$ cat src/rtl/lif_neuron.sv
// ============================================================================
//  Module  : lif_neuron
//  Brief   : Leaky integrate-and-fire membrane stage with refractory period.
//  Rev     : 1.0
// ============================================================================
`default_nettype none

module lif_neuron #(
    parameter int ACCWID     = 12,
    parameter int VWID       = 16,
    parameter int LEAK_SHIFT = 3,
    parameter int REFRAC     = 2,
    parameter int RWID       = 4
) (
    input  logic              clk,
    input  logic              rst,
    input  logic              acc_valid,
    input  logic [ACCWID-1:0] acc,
    output logic              acc_ready,
    output logic              acc_clr,
    input  logic [VWID-1:0]   vth,
    output logic              spike_valid,
    output logic              spike,
    output logic [VWID-1:0]   v,
    output logic              refr_active
);

    typedef enum logic [1:0] {
        S_IDLE  = 2'd0,
        S_LEAK  = 2'd1,
        S_INTEG = 2'd2,
        S_FIRE  = 2'd3
    } state_t;

    localparam logic [RWID-1:0] c_refrac  = RWID'(REFRAC);
    localparam bit              c_leak_en = (LEAK_SHIFT != 0);

    state_t              r_state;
    state_t              w_state_nxt;
    logic [VWID-1:0]     r_v;
    logic [ACCWID-1:0]   r_acc_q;
    logic [RWID-1:0]     r_refr_cnt;
    logic                r_acc_clr;
    logic                r_spike_valid;
    logic                r_spike;

    logic                w_accept;
    logic                w_refr_idle;
    logic [VWID-1:0]     w_leak_v;
    logic [VWID:0]       w_sum;
    logic [VWID-1:0]     w_sat_v;

    assign w_accept    = acc_valid && (r_state == S_IDLE);
    assign w_refr_idle = (r_refr_cnt == '0);
    // v - (v >> k) can never underflow, so no clamp is needed here
    assign w_leak_v    = r_v - (r_v >> LEAK_SHIFT);
    assign w_sum       = {1'b0, r_v} + {{(VWID + 1 - ACCWID){1'b0}}, r_acc_q};
    assign w_sat_v     = w_sum[VWID] ? {VWID{1'b1}} : w_sum[VWID-1:0];

    always_comb begin
        w_state_nxt = r_state;
        case (r_state)
            S_IDLE:  if (acc_valid) w_state_nxt = S_LEAK;
            S_LEAK:  w_state_nxt = S_INTEG;
            S_INTEG: w_state_nxt = S_FIRE;
            S_FIRE:  w_state_nxt = S_IDLE;
            default: w_state_nxt = S_IDLE;
        endcase
    end

    always_ff @(posedge clk) begin
        if (rst) begin
            r_state       <= S_IDLE;
            r_v           <= '0;
            r_acc_q       <= '0;
            r_refr_cnt    <= '0;
            r_acc_clr     <= 1'b0;
            r_spike_valid <= 1'b0;
            r_spike       <= 1'b0;
        end else begin
            r_state       <= w_state_nxt;
            r_acc_clr     <= w_accept;
            r_spike_valid <= 1'b0;
            case (r_state)
                S_IDLE: begin
                    if (acc_valid) r_acc_q <= acc;
                end
                S_LEAK: begin
                    if (w_refr_idle && c_leak_en) r_v <= w_leak_v;
                end
                S_INTEG: begin
                    if (w_refr_idle) r_v <= w_sat_v;
                end
                S_FIRE: begin
                    r_spike_valid <= 1'b1;
                    if (!w_refr_idle) begin
                        r_spike    <= 1'b0;
                        r_refr_cnt <= r_refr_cnt - 1'b1;
                    end else if (r_v >= vth) begin
                        r_spike    <= 1'b1;
                        r_v        <= '0;
                        r_refr_cnt <= c_refrac;
                    end else begin
                        r_spike    <= 1'b0;
                    end
                end
                default: ;
            endcase
        end
    end

    assign acc_ready   = (r_state == S_IDLE);
    assign acc_clr     = r_acc_clr;
    assign spike_valid = r_spike_valid;
    assign spike       = r_spike;
    assign v           = r_v;
    assign refr_active = !w_refr_idle;

endmodule

`default_nettype wire

$ cat config.mk
export PLATFORM = asap7
export DESIGN_NAME = lif_neuron
export DESIGN_NICKNAME = d
export VERILOG_FILES = /design/src/rtl/lif_neuron.sv
export SDC_FILE = /design/constraint.sdc
export NUM_CORES = 1
export LEC_CHECK = 0
export BUFFER_PORTS_ARGS = -buffer_cell BUFx4_ASAP7_75t_R
export CORE_ASPECT_RATIO = 1.1
export CORE_MARGIN = 3
export CORE_UTILIZATION = 59
export CORNER = TC
export DETAILED_ROUTE_END_ITERATION = 10
export HOLD_SLACK_MARGIN = 6.0
export PLACE_DENSITY = 0.8
export SLEW_MARGIN = 30
export SYNTH_ARGS = -nofsm -noshare
export SYNTH_HDL_FRONTEND = slang
export SYNTH_SLANG_ARGS = --single-unit
$ cat constraint.sdc
# times in ps, capacitances in fF
create_clock -name clk -period 401 [get_ports clk]
set_input_delay 0 -clock clk [delete_from_list [all_inputs] [get_ports clk]]
set_output_delay 0 -clock clk [all_outputs]
set_load 2 [all_outputs]
# == Word-level counts from Yosys, hierarchy flattened ==
# Cells that the tools add are included.
# op_classes
n_addsub,3
n_mul,0
div,0
magnitude_cmp,1
eq_ne,9
n_shift,0
muxes,13
bitwise,0
n_reduce_logical,8
# ops
operator,n
$mux 16,5
$pmux 16 s3,1
$add 16x12->17,1
$ge 16x16->1,1
$sub 16x13->16,1
$ne 2x2->1 const B,5
$mux 4,2
$pmux 2 s4,1
$reduce_and 5->1,1
$eq 2x2->1 const B,2
$logic_not 4->1,1
$reduce_and 2->1,2
$sub 4x1->4 const B,1
$mux 1,3
$reduce_bool 3->1,1
$eq 2x1->1 const B,1
$logic_not 2->1,1
$mux 2,1
$ne 2x1->1 const B,1
$logic_and 1x1->1,1
$logic_not 1->1,1
# word_totals
ff_bits,37
latchBits,0
mem_bits_rw,0
rom_bits,0
input_bits,31
out_inout_bits,21
word_cells,41
n_memories,0

# == Depth between registers and ports, before layout ==
# Gate-level depths: netlist of run 1.
# depth
word_depth,4
depth_mapped,11
depth_no_buf,11

# == Least setup slack after synthesis of run 1 ==
# OpenSTA, ideal clock, no wires.
# synth_timing
path_kind,register to register
from,"reg r_v[1], in the netlist v[1]"
to,"reg r_v[12], in the netlist v[12]"
setup_ps,20.1
t_arrival_ps,372.6
required_time_ps,380.9
slack_ps,8.2
stages_incl_launch_ff,11
n_path_buf,0
synth_period_minus_slack_ps,392.8
path_cell_list,DFFHQNx1 > INVx1 > FAx1 > INVx1 > MAJx2 > AO221x1 > OA211x2 > OAI21x1 > AND5x1 > OR4x1 > OA211x2
# synth_between
elab_chain_cells,4
word_cells_on_any_way,9
classes_between,add/sub (2); order compare (1); eq/ne (1); mux (4); reduce/logical (1)
# synth_lines
item,line,rtl
from (decl),40,logic [VWID-1:0] r_v;
from (signal assigned),89,if (w_refr_idle && c_leak_en) r_v <= w_leak_v;
from (signal assigned),92,if (w_refr_idle) r_v <= w_sat_v;
$add 16x12->17,57,"assign w_sum = {1'b0, r_v} + {{(VWID + 1 - ACCWID){1'b0}}, r_acc_q};"
$mux 16,58,assign w_sat_v = w_sum[VWID] ? {VWID{1'b1}} : w_sum[VWID-1:0];
$mux 16,92,
$pmux 16 s3,84,case (r_state)
# Several ways; a longest one is shown, not always the timed one. The select of a mux whose other input is x is not followed.
# A chain may end at the register's enable or synchronous reset.

# == Worst setup path after layout of run 1 ==
# layout_timing
from,"reg r_v[0], in the netlist v[0]"
to,"reg r_v[2], in the netlist v[2]"
# Same word-level chain as after synthesis.

==> impl_metrics.env, run 1 <==
export IMPL_status="finished clean"
export IMPL_utilization=0.7380
export IMPL_syn_inst=427
export IMPL_diodes=0
export IMPL_grt_usage=0.05851
export IMPL_avgSynthCellArea_sq_um=0.1242
export IMPL_dp_cells=540
export IMPL_via_per_inst=7.211
export IMPL_first_iter_violations=95
export IMPL_final_cell_area_sq_um=62.52
export IMPL_min_period_ps=387.1
export IMPL_io_buffers=51
export IMPL_core_area_sq_um=84.71
export IMPL_h_tree_depth=2
export IMPL_power_mw=0.6397
export IMPL_stdcell_count=578
export IMPL_switchingPower_mw=0.2486
export IMPL_clk_latency_ps=54
export IMPL_synthesis_area_sq_um=53.03
export IMPL_dieArea_sq_um=239.8
export IMPL_p_seq_frac=0.235
export IMPL_clock_tree_root_cell="BUFx2"
export IMPL_swShare=0.3886
export IMPL_powerDensity_nw_per_um2=10230
export IMPL_tns_ps=0
export IMPL_async_reset_ff_frac=0
export IMPL_fin_skew_ps=4.303
export IMPL_path_max_fanout=15
export IMPL_critical_path_class="reg2reg"
export IMPL_p_comb_frac=0.678
export IMPL_ant_nets=0
export IMPL_place_area_sq_um=59.75
export IMPL_first_global_vias=3921
export IMPL_ys_seq_area_frac=0.2035
export IMPL_ys_flop_type="DFFHQNx1"
export IMPL_setup_viol=0
export IMPL_fmax_ghz=2.584
export IMPL_area_delta_synth_final_pct=17.90
export IMPL_dr_pass1_iters=4
export IMPL_grt_setup_unrepaired="false"
export IMPL_p_clk_frac=0.087
export IMPL_post_drt_wl_per_cell_um=2.043
export IMPL_rows=35
export IMPL_timing_slew_headroom=0.4033
export IMPL_place_congestion=0.5750
export IMPL_yosys_warnings=1
export IMPL_p_int_mw=0.3911
export IMPL_p_leak_nw=56.47
export IMPL_grt_remaining_overflow=0
export IMPL_crit_arrival_ps=433
export IMPL_ir_worst_vdd_mv=2.964
export IMPL_die_h_um=15.94
export IMPL_grt_max_degree=32
export IMPL_grt_pass1_wl_um=1855
export IMPL_start_util=0.6260
export IMPL_maxSlewViolCount=0
export IMPL_crit_path_end_kind="flip-flop"
export IMPL_detailed_place_hpwl_um=928.3
export IMPL_cts_sinks=37
export IMPL_drt_total_wl_um=1181
export IMPL_crit_path_start_kind="flip-flop"
export IMPL_ys_ff_latch=37
export IMPL_num_io_pins=52
export IMPL_maxCapViolations=0
export IMPL_fin_nets=540
export IMPL_min_period_over_period=0.9653
export IMPL_die_width_um=15.04
export IMPL_numCtsBuffers=5
export IMPL_fillers=447
export IMPL_syn_nets=460
export IMPL_worst_slew_pin_slew_ps=190.9
export IMPL_drive_gt1_frac=0.5669
export IMPL_synth_cell_types=40
export IMPL_cts_tree="built"
export IMPL_hp_class="in2reg"
export IMPL_postCtsSetupRepairBufs=0
export IMPL_hold_viol=0
export IMPL_drc=0
export IMPL_clock_path_buffers=2
export IMPL_vias=4168
export IMPL_critPathRequiredTime_ps=447
export IMPL_clkSlewWorstSetupHoldPaths_ps=35
-- cells in the final DEF, fill, tap and decap left out, types with 3 or more instances in the layout --
cell type / synthesis / routed
OR2x2: 13 / 13
AO21x1: 21 / 21
NAND2x1: 51 / 51
OA21x2: 24 / 24
AOI21x1: 4 / 4
BUFx4: 0 / 51
AO22x1: 11 / 11
OR4x1: 4 / 4
OAI21x1: 7 / 7
XNOR2x2: 32 / 32
BUFx3: 7 / 19
OR3x1: 10 / 10
XOR2x2: 16 / 16
OA31x2: 5 / 5
MAJx2: 16 / 16
OA211x2: 29 / 29
AO221x1: 7 / 7
INVx1: 28 / 28
BUFx2: 18 / 38
NOR2x1: 10 / 10
AND2x2: 27 / 27
AO32x1: 5 / 5
AND3x1: 7 / 7
OA22x2: 8 / 8
DFFHQNx1: 37 / 37
INVx2: 5 / 5
NAND3x1: 3 / 3
-- worst max-delay path, cell delays in order (launching register included) --
cell,delay (ps)
DFFHQNx1,76
OR2x2,34
FAx1,31
INVx1,21
AO221x1,37
AOI21x1,17
OA211x2,35
OA21x2,44
OR2x2,30
AO221x1,27
AND3x1,24
-- per-stage QoR --
step           hold slack (ps)  setup WS [ps]
2_1_floorplan            1.852          8.250
3_3_place_gp             28.32          22.42
3_5_place_dp             29.01          14.26
4_1_cts                  14.08          16.21
5_1_grt                  11.46          1.397
6_report                 14.41          13.93
-- cell type report --
class	count	area, sq um	share of cell area
Clock buffer	8	0.5832	0.009328
Timing Repair Buffer	101	9.200	0.1472
Tap cell	70	2.041	0.03265
Sequential cell	37	10.79	0.1726
Multi-Input combinational cell	329	38.39	0.6140
Inverter	33	1.516	0.02425
-- Yosys cell counts (11+ instances only) --
cell,count,area [sq um]
NAND2x1,51,4.461
DFFHQNx1,37,10.79
XNOR2x2,32,5.132
OA211x2,29,3.383
INVx1,28,1.225
AND2x2,27,2.362
OA21x2,24,2.449
AO21x1,21,1.837
BUFx2,18,1.312
MAJx2,16,2.100
XOR2x2,16,2.566
OR2x2,13,1.137
AO22x1,11,1.443
-- power groups by stage --
| stage | combinational [mW] | clock (mW) | sequential [mW] |
|---|---|---|---|
| 2_1_floorplan | 0.371 | 0 | 0.149 |
| 3_5_place_dp | 0.427 | 0 | 0.155 |
| 3_3_place_gp | 0.423 | 0 | 0.155 |
| 5_1_grt | 0.452 | 0.0594 | 0.151 |
| 4_1_cts | 0.433 | 0.0558 | 0.150 |
| 6_report | 0.434 | 0.0557 | 0.150 |
-- what timing repair did --
item | 4_1_cts | 5_1_grt
hold buffers | 30 | 0
resized for setup | 0 | 0
endpoints found under the hold margin | 19 | 0
-- metal layers --
metal | vias to the layer above | global-route usage | wire [um]
M7 | - | 0 | 0
M1 | 1653 | - | -
M2 | 2278 | 0.1129 | 413
M4 | 49 | 0.01904 | 93
M5 | 0 | 0.02328 | 75
M3 | 188 | 0.1271 | 598
M6 | 0 | 0 | 0
-- final timing paths --
| path | startpoint | slack, ps | endpoint | cells after the start |
|---|---|---|---|---|
| worst max-delay path | v[0] | 14 | v[2] | 10 |
| worst min-delay path | acc[9] | 14 | r_acc_q[9] | 4 |
| worst max register to register | v[0] | 14 | v[2] | 10 |
| worst min register to register | r_refr_cnt[2] | 68 | r_refr_cnt[2] | 2 |
-- state kept, by name, indices dropped and copies added (netlist names) --
| name | count |
|---|---|
| acc_clr | 1 |
| r_acc_q | 12 |
| r_refr_cnt | 4 |
| r_state | 2 |
| spike | 1 |
| spike_valid | 1 |
| v | 16 |
-- cells by family (layout without fill, tap and decap cells) --
logic type                 after synthesis  after routing  share of synthesized area
AOI/OAI and AO/OA                      132            132                     0.3063
xor gates and xnor gates                49             49                     0.1485
adders and majority gates               18             18                    0.04729
buffers and inverters                   61            142                    0.07259
DFF                                     37             37                     0.2035
and+or+nand+nor                        130            130                     0.2219
(Power assumes the default switching activity.)
==> inputs of run 2 (changes only) <==
ABC_AREA = 1   (was unset)
CORE_UTILIZATION = 61   (was 59)
PLACE_DENSITY = 0.81   (was 0.8)
==> impl_metrics.env, run 2 <==
export IMPL_clock_path_buffers=2
export IMPL_die_width_um=16.25
export IMPL_first_iter_violations=68
export IMPL_avgSynthCellArea_sq_um=0.1129
export IMPL_powerDensity_nw_per_um2=9824
export IMPL_crit_family="flip-flops"
export IMPL_setup_viol=0
export IMPL_drc=0
export IMPL_max_stage_delay_ps=89
export IMPL_h_tree_depth=2
export IMPL_largest_reg_flops=16
export IMPL_timing_slew_headroom=0.4995
export IMPL_async_reset_ff_frac=0
export IMPL_p_leak_nw=68.94
export IMPL_synth_common_cells="NOR2x1, AOI21x1, INVx1"
export IMPL_yosys_top_cells_area="DFFHQNx1, AOI21x1, NOR2x1, OAI21x1, NAND2x1"
export IMPL_path_max_fanout=15
export IMPL_synthesis_area_sq_um=70.45
export IMPL_crit_path_end_kind="flip-flop"
export IMPL_first_global_vias=5079
export IMPL_area_delta_synth_final_pct=13.35
export IMPL_r2r_setup_slack_ps=48
export IMPL_ys_ff_latch=37
export IMPL_io_buffers=51
export IMPL_start_util=0.6392
export IMPL_wl_m4_um=145
export IMPL_crit_arrival_ps=399
export IMPL_clkSlewWorstSetupHoldPaths_ps=25
export IMPL_drt_total_wl_um=1536
export IMPL_critical_path_class="reg2reg"
export IMPL_num_io_pins=52
export IMPL_maxCapViolations=0
export IMPL_ant_nets=0
export IMPL_hp_class="in2reg"
export IMPL_clk_latency_ps=58
export IMPL_tns_ps=0
export IMPL_drive_gt1_frac=0.3633
export IMPL_detailed_place_hpwl_um=1286
export IMPL_status="finished clean"
export IMPL_fin_skew_ps=3.800
export IMPL_rows=40
export IMPL_crit_path_start_kind="flip-flop"
export IMPL_place_area_sq_um=76.01
export IMPL_drt_m2_wl_um=517
export IMPL_core_area_sq_um=110.2
export IMPL_dr_pass1_iters=4
export IMPL_dieArea_sq_um=280.6
export IMPL_place_congestion=0.5937
export IMPL_via_per_inst=6.600
export IMPL_grt_usage=0.06594
export IMPL_die_h_um=17.27
export IMPL_crit_chain="BUFx3, XNOR2x1, NOR2x1, NAND2x1, NAND2x1, AOI21x1, OAI21x1, OAI21x1, BUFx3, NOR2x1, AOI21x1"
export IMPL_syn_nets=657
export IMPL_clock_tree_root_cell="BUFx4"
export IMPL_routed_wl_m3_um=808
export IMPL_most_common_layout_cells="NOR2x1, AOI21x1, INVx1, NAND2x1"
export IMPL_synth_most_common_cell="NOR2x1"
export IMPL_fin_nets=746
export IMPL_yosysTopAreaCell="DFFHQNx1"
export IMPL_diodes=0
export IMPL_min_period_over_period=0.8807
export IMPL_ys_seq_area_frac=0.1531
export IMPL_hold_viol=0
export IMPL_slowest_stage="DFFHQNx1"
export IMPL_min_period_ps=353.1
export IMPL_post_drt_wl_per_cell_um=1.937
export IMPL_cts_tree="built"
export IMPL_critPathRequiredTime_ps=447
export IMPL_worst_slew_pin_slew_ps=160.2
export IMPL_grt_setup_unrepaired="false"
export IMPL_synth_cell_types=41
export IMPL_final_cell_area_sq_um=79.85
export IMPL_numCtsBuffers=5
export IMPL_ir_worst_vdd_mv=5.583
export IMPL_grt_max_degree=21
export IMPL_fmax_ghz=2.832
export IMPL_grt_pass1_wl_um=2449
export IMPL_yosys_warnings=1
export IMPL_maxSlewViolCount=0
export IMPL_synth_top_area_frac=0.1531
export IMPL_syn_inst=624
export IMPL_final_common_cell="NOR2x1"
export IMPL_vias=5234
export IMPL_critPathBufInv=2
export IMPL_ys_flop_type="DFFHQNx1"
export IMPL_cts_sinks=37
export IMPL_grt_remaining_overflow=0
[run 2: changes by cell type after synthesis, moves of 15 or more]
cell / before / now
AOI21x1: 4 / 75
NOR2x1: 10 / 78
OAI21x1: 7 / 56
INVx1: 28 / 74
OA211x2: 29 / 1
NAND2x1: 51 / 73
XOR2x2: 16 / 33
XNOR2x2: 32 / 16
AND2x2: 27 / 12
[run 2: path summary, 6_finish.rpt]
check | start | end | depth (start not counted)
max | v[3] | v[15] | 11
min | rst | r_state[1] | 5
max reg2reg | v[3] | v[15] | 11
min reg2reg | spike | spike | 2
[run 2: where the power goes]
part | switching, mW | leakage, nW | internal, mW
Clock | 0.0394 | 0.981 | 0.0341
Sequential | 0.0326 | 8.32 | 0.130
Combinational | 0.308 | 59.6 | 0.241
Total | 0.379 | 68.9 | 0.405
[run 2: per-layer routing]
metal  part of all wire  up-vias  global-route usage
M1                    -     2122                   -
M4                0.094       50             0.01986
M5                0.042        2             0.02019
M2                 0.34     2808              0.1298
M7                    0        -                   0
M6                    0        0                   0
M3                 0.53      252              0.1462
[run 2: area by class of cell]
class	instances	area (sq um)
multi-input combinational	460	51.02
fill	623	30.37
sequential	37	10.79
timing repair buffer	115	10.31
inverter	94	4.622
tap	80	2.333
clock buffer	6	0.7144
clock inverter	1	0.07290
[run 2: cell families (layout without fill, tap and decap cells)]
group,after synthesis,after routing,synth area share
xor+xnor,58,58,0.1339
flops,37,37,0.1531
fa+ha+maj,5,5,0.01138
compound gates,188,188,0.2970
buf+inv,127,216,0.1227
simple gates,209,209,0.2819
[run 2: per-stage QoR]
step	setup WS (ps)	hold slack (ps)	util	total power, mW	std cells
2_1_floorplan	59.07	2.572	-	0.6465	624
3_3_place_gp	51.93	29.56	0.6896	0.6987	744
3_5_place_dp	47.40	30.40	0.6896	0.7062	744
4_1_cts	51.66	7.536	0.7245	0.7849	793
5_1_grt	36.60	9.293	0.7245	0.8141	793
6_report	47.85	9.221	0.7245	0.7845	793
[run 2: repair_timing]
action                    CTS  global route
hold endpoints to repair   18             0
resized for setup           0             0
hold buffers               42             0
setup buffers               0             0
[run 2: worst reg2reg max path: cells and delay by family (launching register included)]
| kind | cells | stage delay, ps |
|---|---|---|
| AO/OA/AOI/OAI | 4 | 61 |
| XOR/XNOR | 1 | 27 |
| buffers and inverters | 2 | 79 |
| flip-flops | 1 | 89 |
| AND/OR/NAND/NOR | 4 | 86 |
==> inputs of run 3 (changes only) <==
ABC_AREA = unset   (was 1)
BUFFER_PORTS_ARGS = unset   (was -buffer_cell BUFx4_ASAP7_75t_R)
CORE_UTILIZATION = 64   (was 61)
DONT_BUFFER_PORTS = 1   (was unset)
PLACE_DENSITY = 0.8   (was 0.81)
==> impl_metrics.env, run 3 (same netlist as run 1, synthesis figures left out) <==
export IMPL_ant_nets=0
export IMPL_cts_tree="built"
export IMPL_highest_layer="M5"
export IMPL_first_iter_violations=84
export IMPL_status="finished clean"
export IMPL_cts_sinks=37
export IMPL_core_area_sq_um=79.32
export IMPL_critPathBufInv=1
export IMPL_powerDensity_nw_per_um2=10740
export IMPL_wl_m4_um=132
export IMPL_num_io_pins=52
export IMPL_first_global_vias=3811
export IMPL_clk_latency_ps=55
export IMPL_crit_chain="OR2x2, FAx1, INVx1, AO221x1, AOI21x1, OA211x2, OA21x2, OR2x2, AO221x1, AND3x1"
export IMPL_fillers=426
export IMPL_largest_reg_flops=16
export IMPL_die_h_um=15.55
export IMPL_fin_skew_ps=5.109
export IMPL_drive_gt1_frac=0.5492
export IMPL_multi_input_area_sq_um=38.39
export IMPL_die_width_um=14.68
export IMPL_place_area_sq_um=54.84
export IMPL_numCtsBuffers=5
export IMPL_grt_pass1_wl_um=1856
export IMPL_critPathRequiredTime_ps=446
export IMPL_area_delta_synth_final_pct=12.84
export IMPL_crit_path_end_kind="flip-flop"
export IMPL_tns_ps=0
export IMPL_critical_path_class="reg2reg"
export IMPL_ir_worst_vdd_mv=3.001
export IMPL_hp_class="in2reg"
export IMPL_maxCapViolations=0
export IMPL_finalWorstSetupSlack_ps=18.68
export IMPL_clock_tree_root_cell="BUFx2"
export IMPL_detailed_place_hpwl_um=903.7
export IMPL_post_drt_wl_per_cell_um=2.169
export IMPL_place_ws_ps=18.99
export IMPL_grt_max_degree=36
export IMPL_fmax_ghz=2.616
export IMPL_dieArea_sq_um=228.2
export IMPL_slowest_stage="DFFHQNx1"
export IMPL_place_congestion=0.5684
export IMPL_routed_wl_m3_um=612
export IMPL_crit_path_start_kind="flip-flop"
export IMPL_crit_family="compound AO/OA/AOI/OAI gates"
export IMPL_max_stage_delay_ps=76
export IMPL_grt_setup_unrepaired="false"
export IMPL_vias=4173
export IMPL_min_period_over_period=0.9534
export IMPL_hold_viol=0
export IMPL_diodes=0
export IMPL_cts_resized=0
export IMPL_start_util=0.6686
export IMPL_path_max_fanout=15
export IMPL_drt_total_wl_um=1206
export IMPL_grt_remaining_overflow=0
export IMPL_final_common_cell="BUFx2"
export IMPL_final_cell_area_sq_um=59.84
export IMPL_utilization=0.7544
export IMPL_clkSlewWorstSetupHoldPaths_ps=36
export IMPL_worst_slew_pin_slew_ps=212.0
export IMPL_most_common_layout_cells="BUFx2, NAND2x1, DFFHQNx1, XNOR2x2, OA211x2"
export IMPL_power_mw=0.6429
export IMPL_h_tree_depth=2
export IMPL_drt_m2_wl_um=379
export IMPL_dr_pass1_iters=4
export IMPL_crit_arrival_ps=427
export IMPL_p_leak_nw=52.41
export IMPL_rows=34
export IMPL_setup_viol=0
export IMPL_maxSlewViolCount=0
export IMPL_drc=0
export IMPL_grt_usage=0.06147
export IMPL_clock_path_buffers=2
export IMPL_fin_nets=520
export IMPL_io_buffers=0
export IMPL_timing_slew_headroom=0.3376
export IMPL_seq_area_sq_um=10.79
export IMPL_via_per_inst=7.505
export IMPL_min_period_ps=382.3
-- run 3: cell count changes in the layout (fill, tap and decap cells not counted), sizes merged, moves of 11 or more --
cell and delta:
NOR2 -74, AOI21 -71, INV -62, OAI21 -49
BUF -32, OA211 +28, NAND2 -27, XOR2 -18
AND2 +15, MAJ +13, AO22 +11
-- run 3: power breakdown --
| part | internal, mW | switching (mW) | total [mW] |
|---|---|---|---|
| logic | 0.229 | 0.189 | 0.418 |
| registers | 0.130 | 0.0210 | 0.151 |
| clock network | 0.0359 | 0.0382 | 0.0741 |
-- run 3: layout make-up --
| class | instances | share of cell area |
|---|---|---|
| well taps | 68 | 0.03314 |
| flip-flops and latches | 37 | 0.1803 |
| inverters | 33 | 0.02534 |
| repair buffers | 81 | 0.1055 |
| clock buffers | 8 | 0.01413 |
| multi-input cells | 329 | 0.6416 |
-- run 3: worst reg2reg max path, stage delays in order, from the launching register on --
cell and delay (ps):
DFFHQNx1 76, OR2x2 34, FAx1 29, INVx1 20
AO221x1 36, AOI21x1 17, OA211x2 36, OA21x2 45
OR2x2 32, AO221x1 26, AND3x1 24
-- run 3: path summary, 6_finish.rpt --
kind,endpoint,slack [ps],start,cells past startpoint
worst max-delay path,v[2],19,v[0],10
worst min-delay path,v[13],10,rst,5
worst max register to register,v[2],19,v[0],10
worst min register to register,r_refr_cnt[2],69,r_refr_cnt[2],2
-- run 3: metal layers --
layer  up-vias  global-route usage
M1        1614                   -
M4          52             0.02450
M5           0             0.02717
M6           0                   0
M2        2252              0.1140
M7           -                   0
M3         255              0.1312
-- run 3: what timing repair did --
item	in CTS	in global routing
endpoints found under the hold margin	19	2
setup buffers	0	0
hold buffers	55	2
-- run 3: metrics by stage --
stage,instances,hold WS (ps)
final,556,9.571
after global routing,556,8.774
after CTS,554,6.112
after detailed placement,491,-2.186
after global placement,491,-2.854
after floorplan,427,1.852
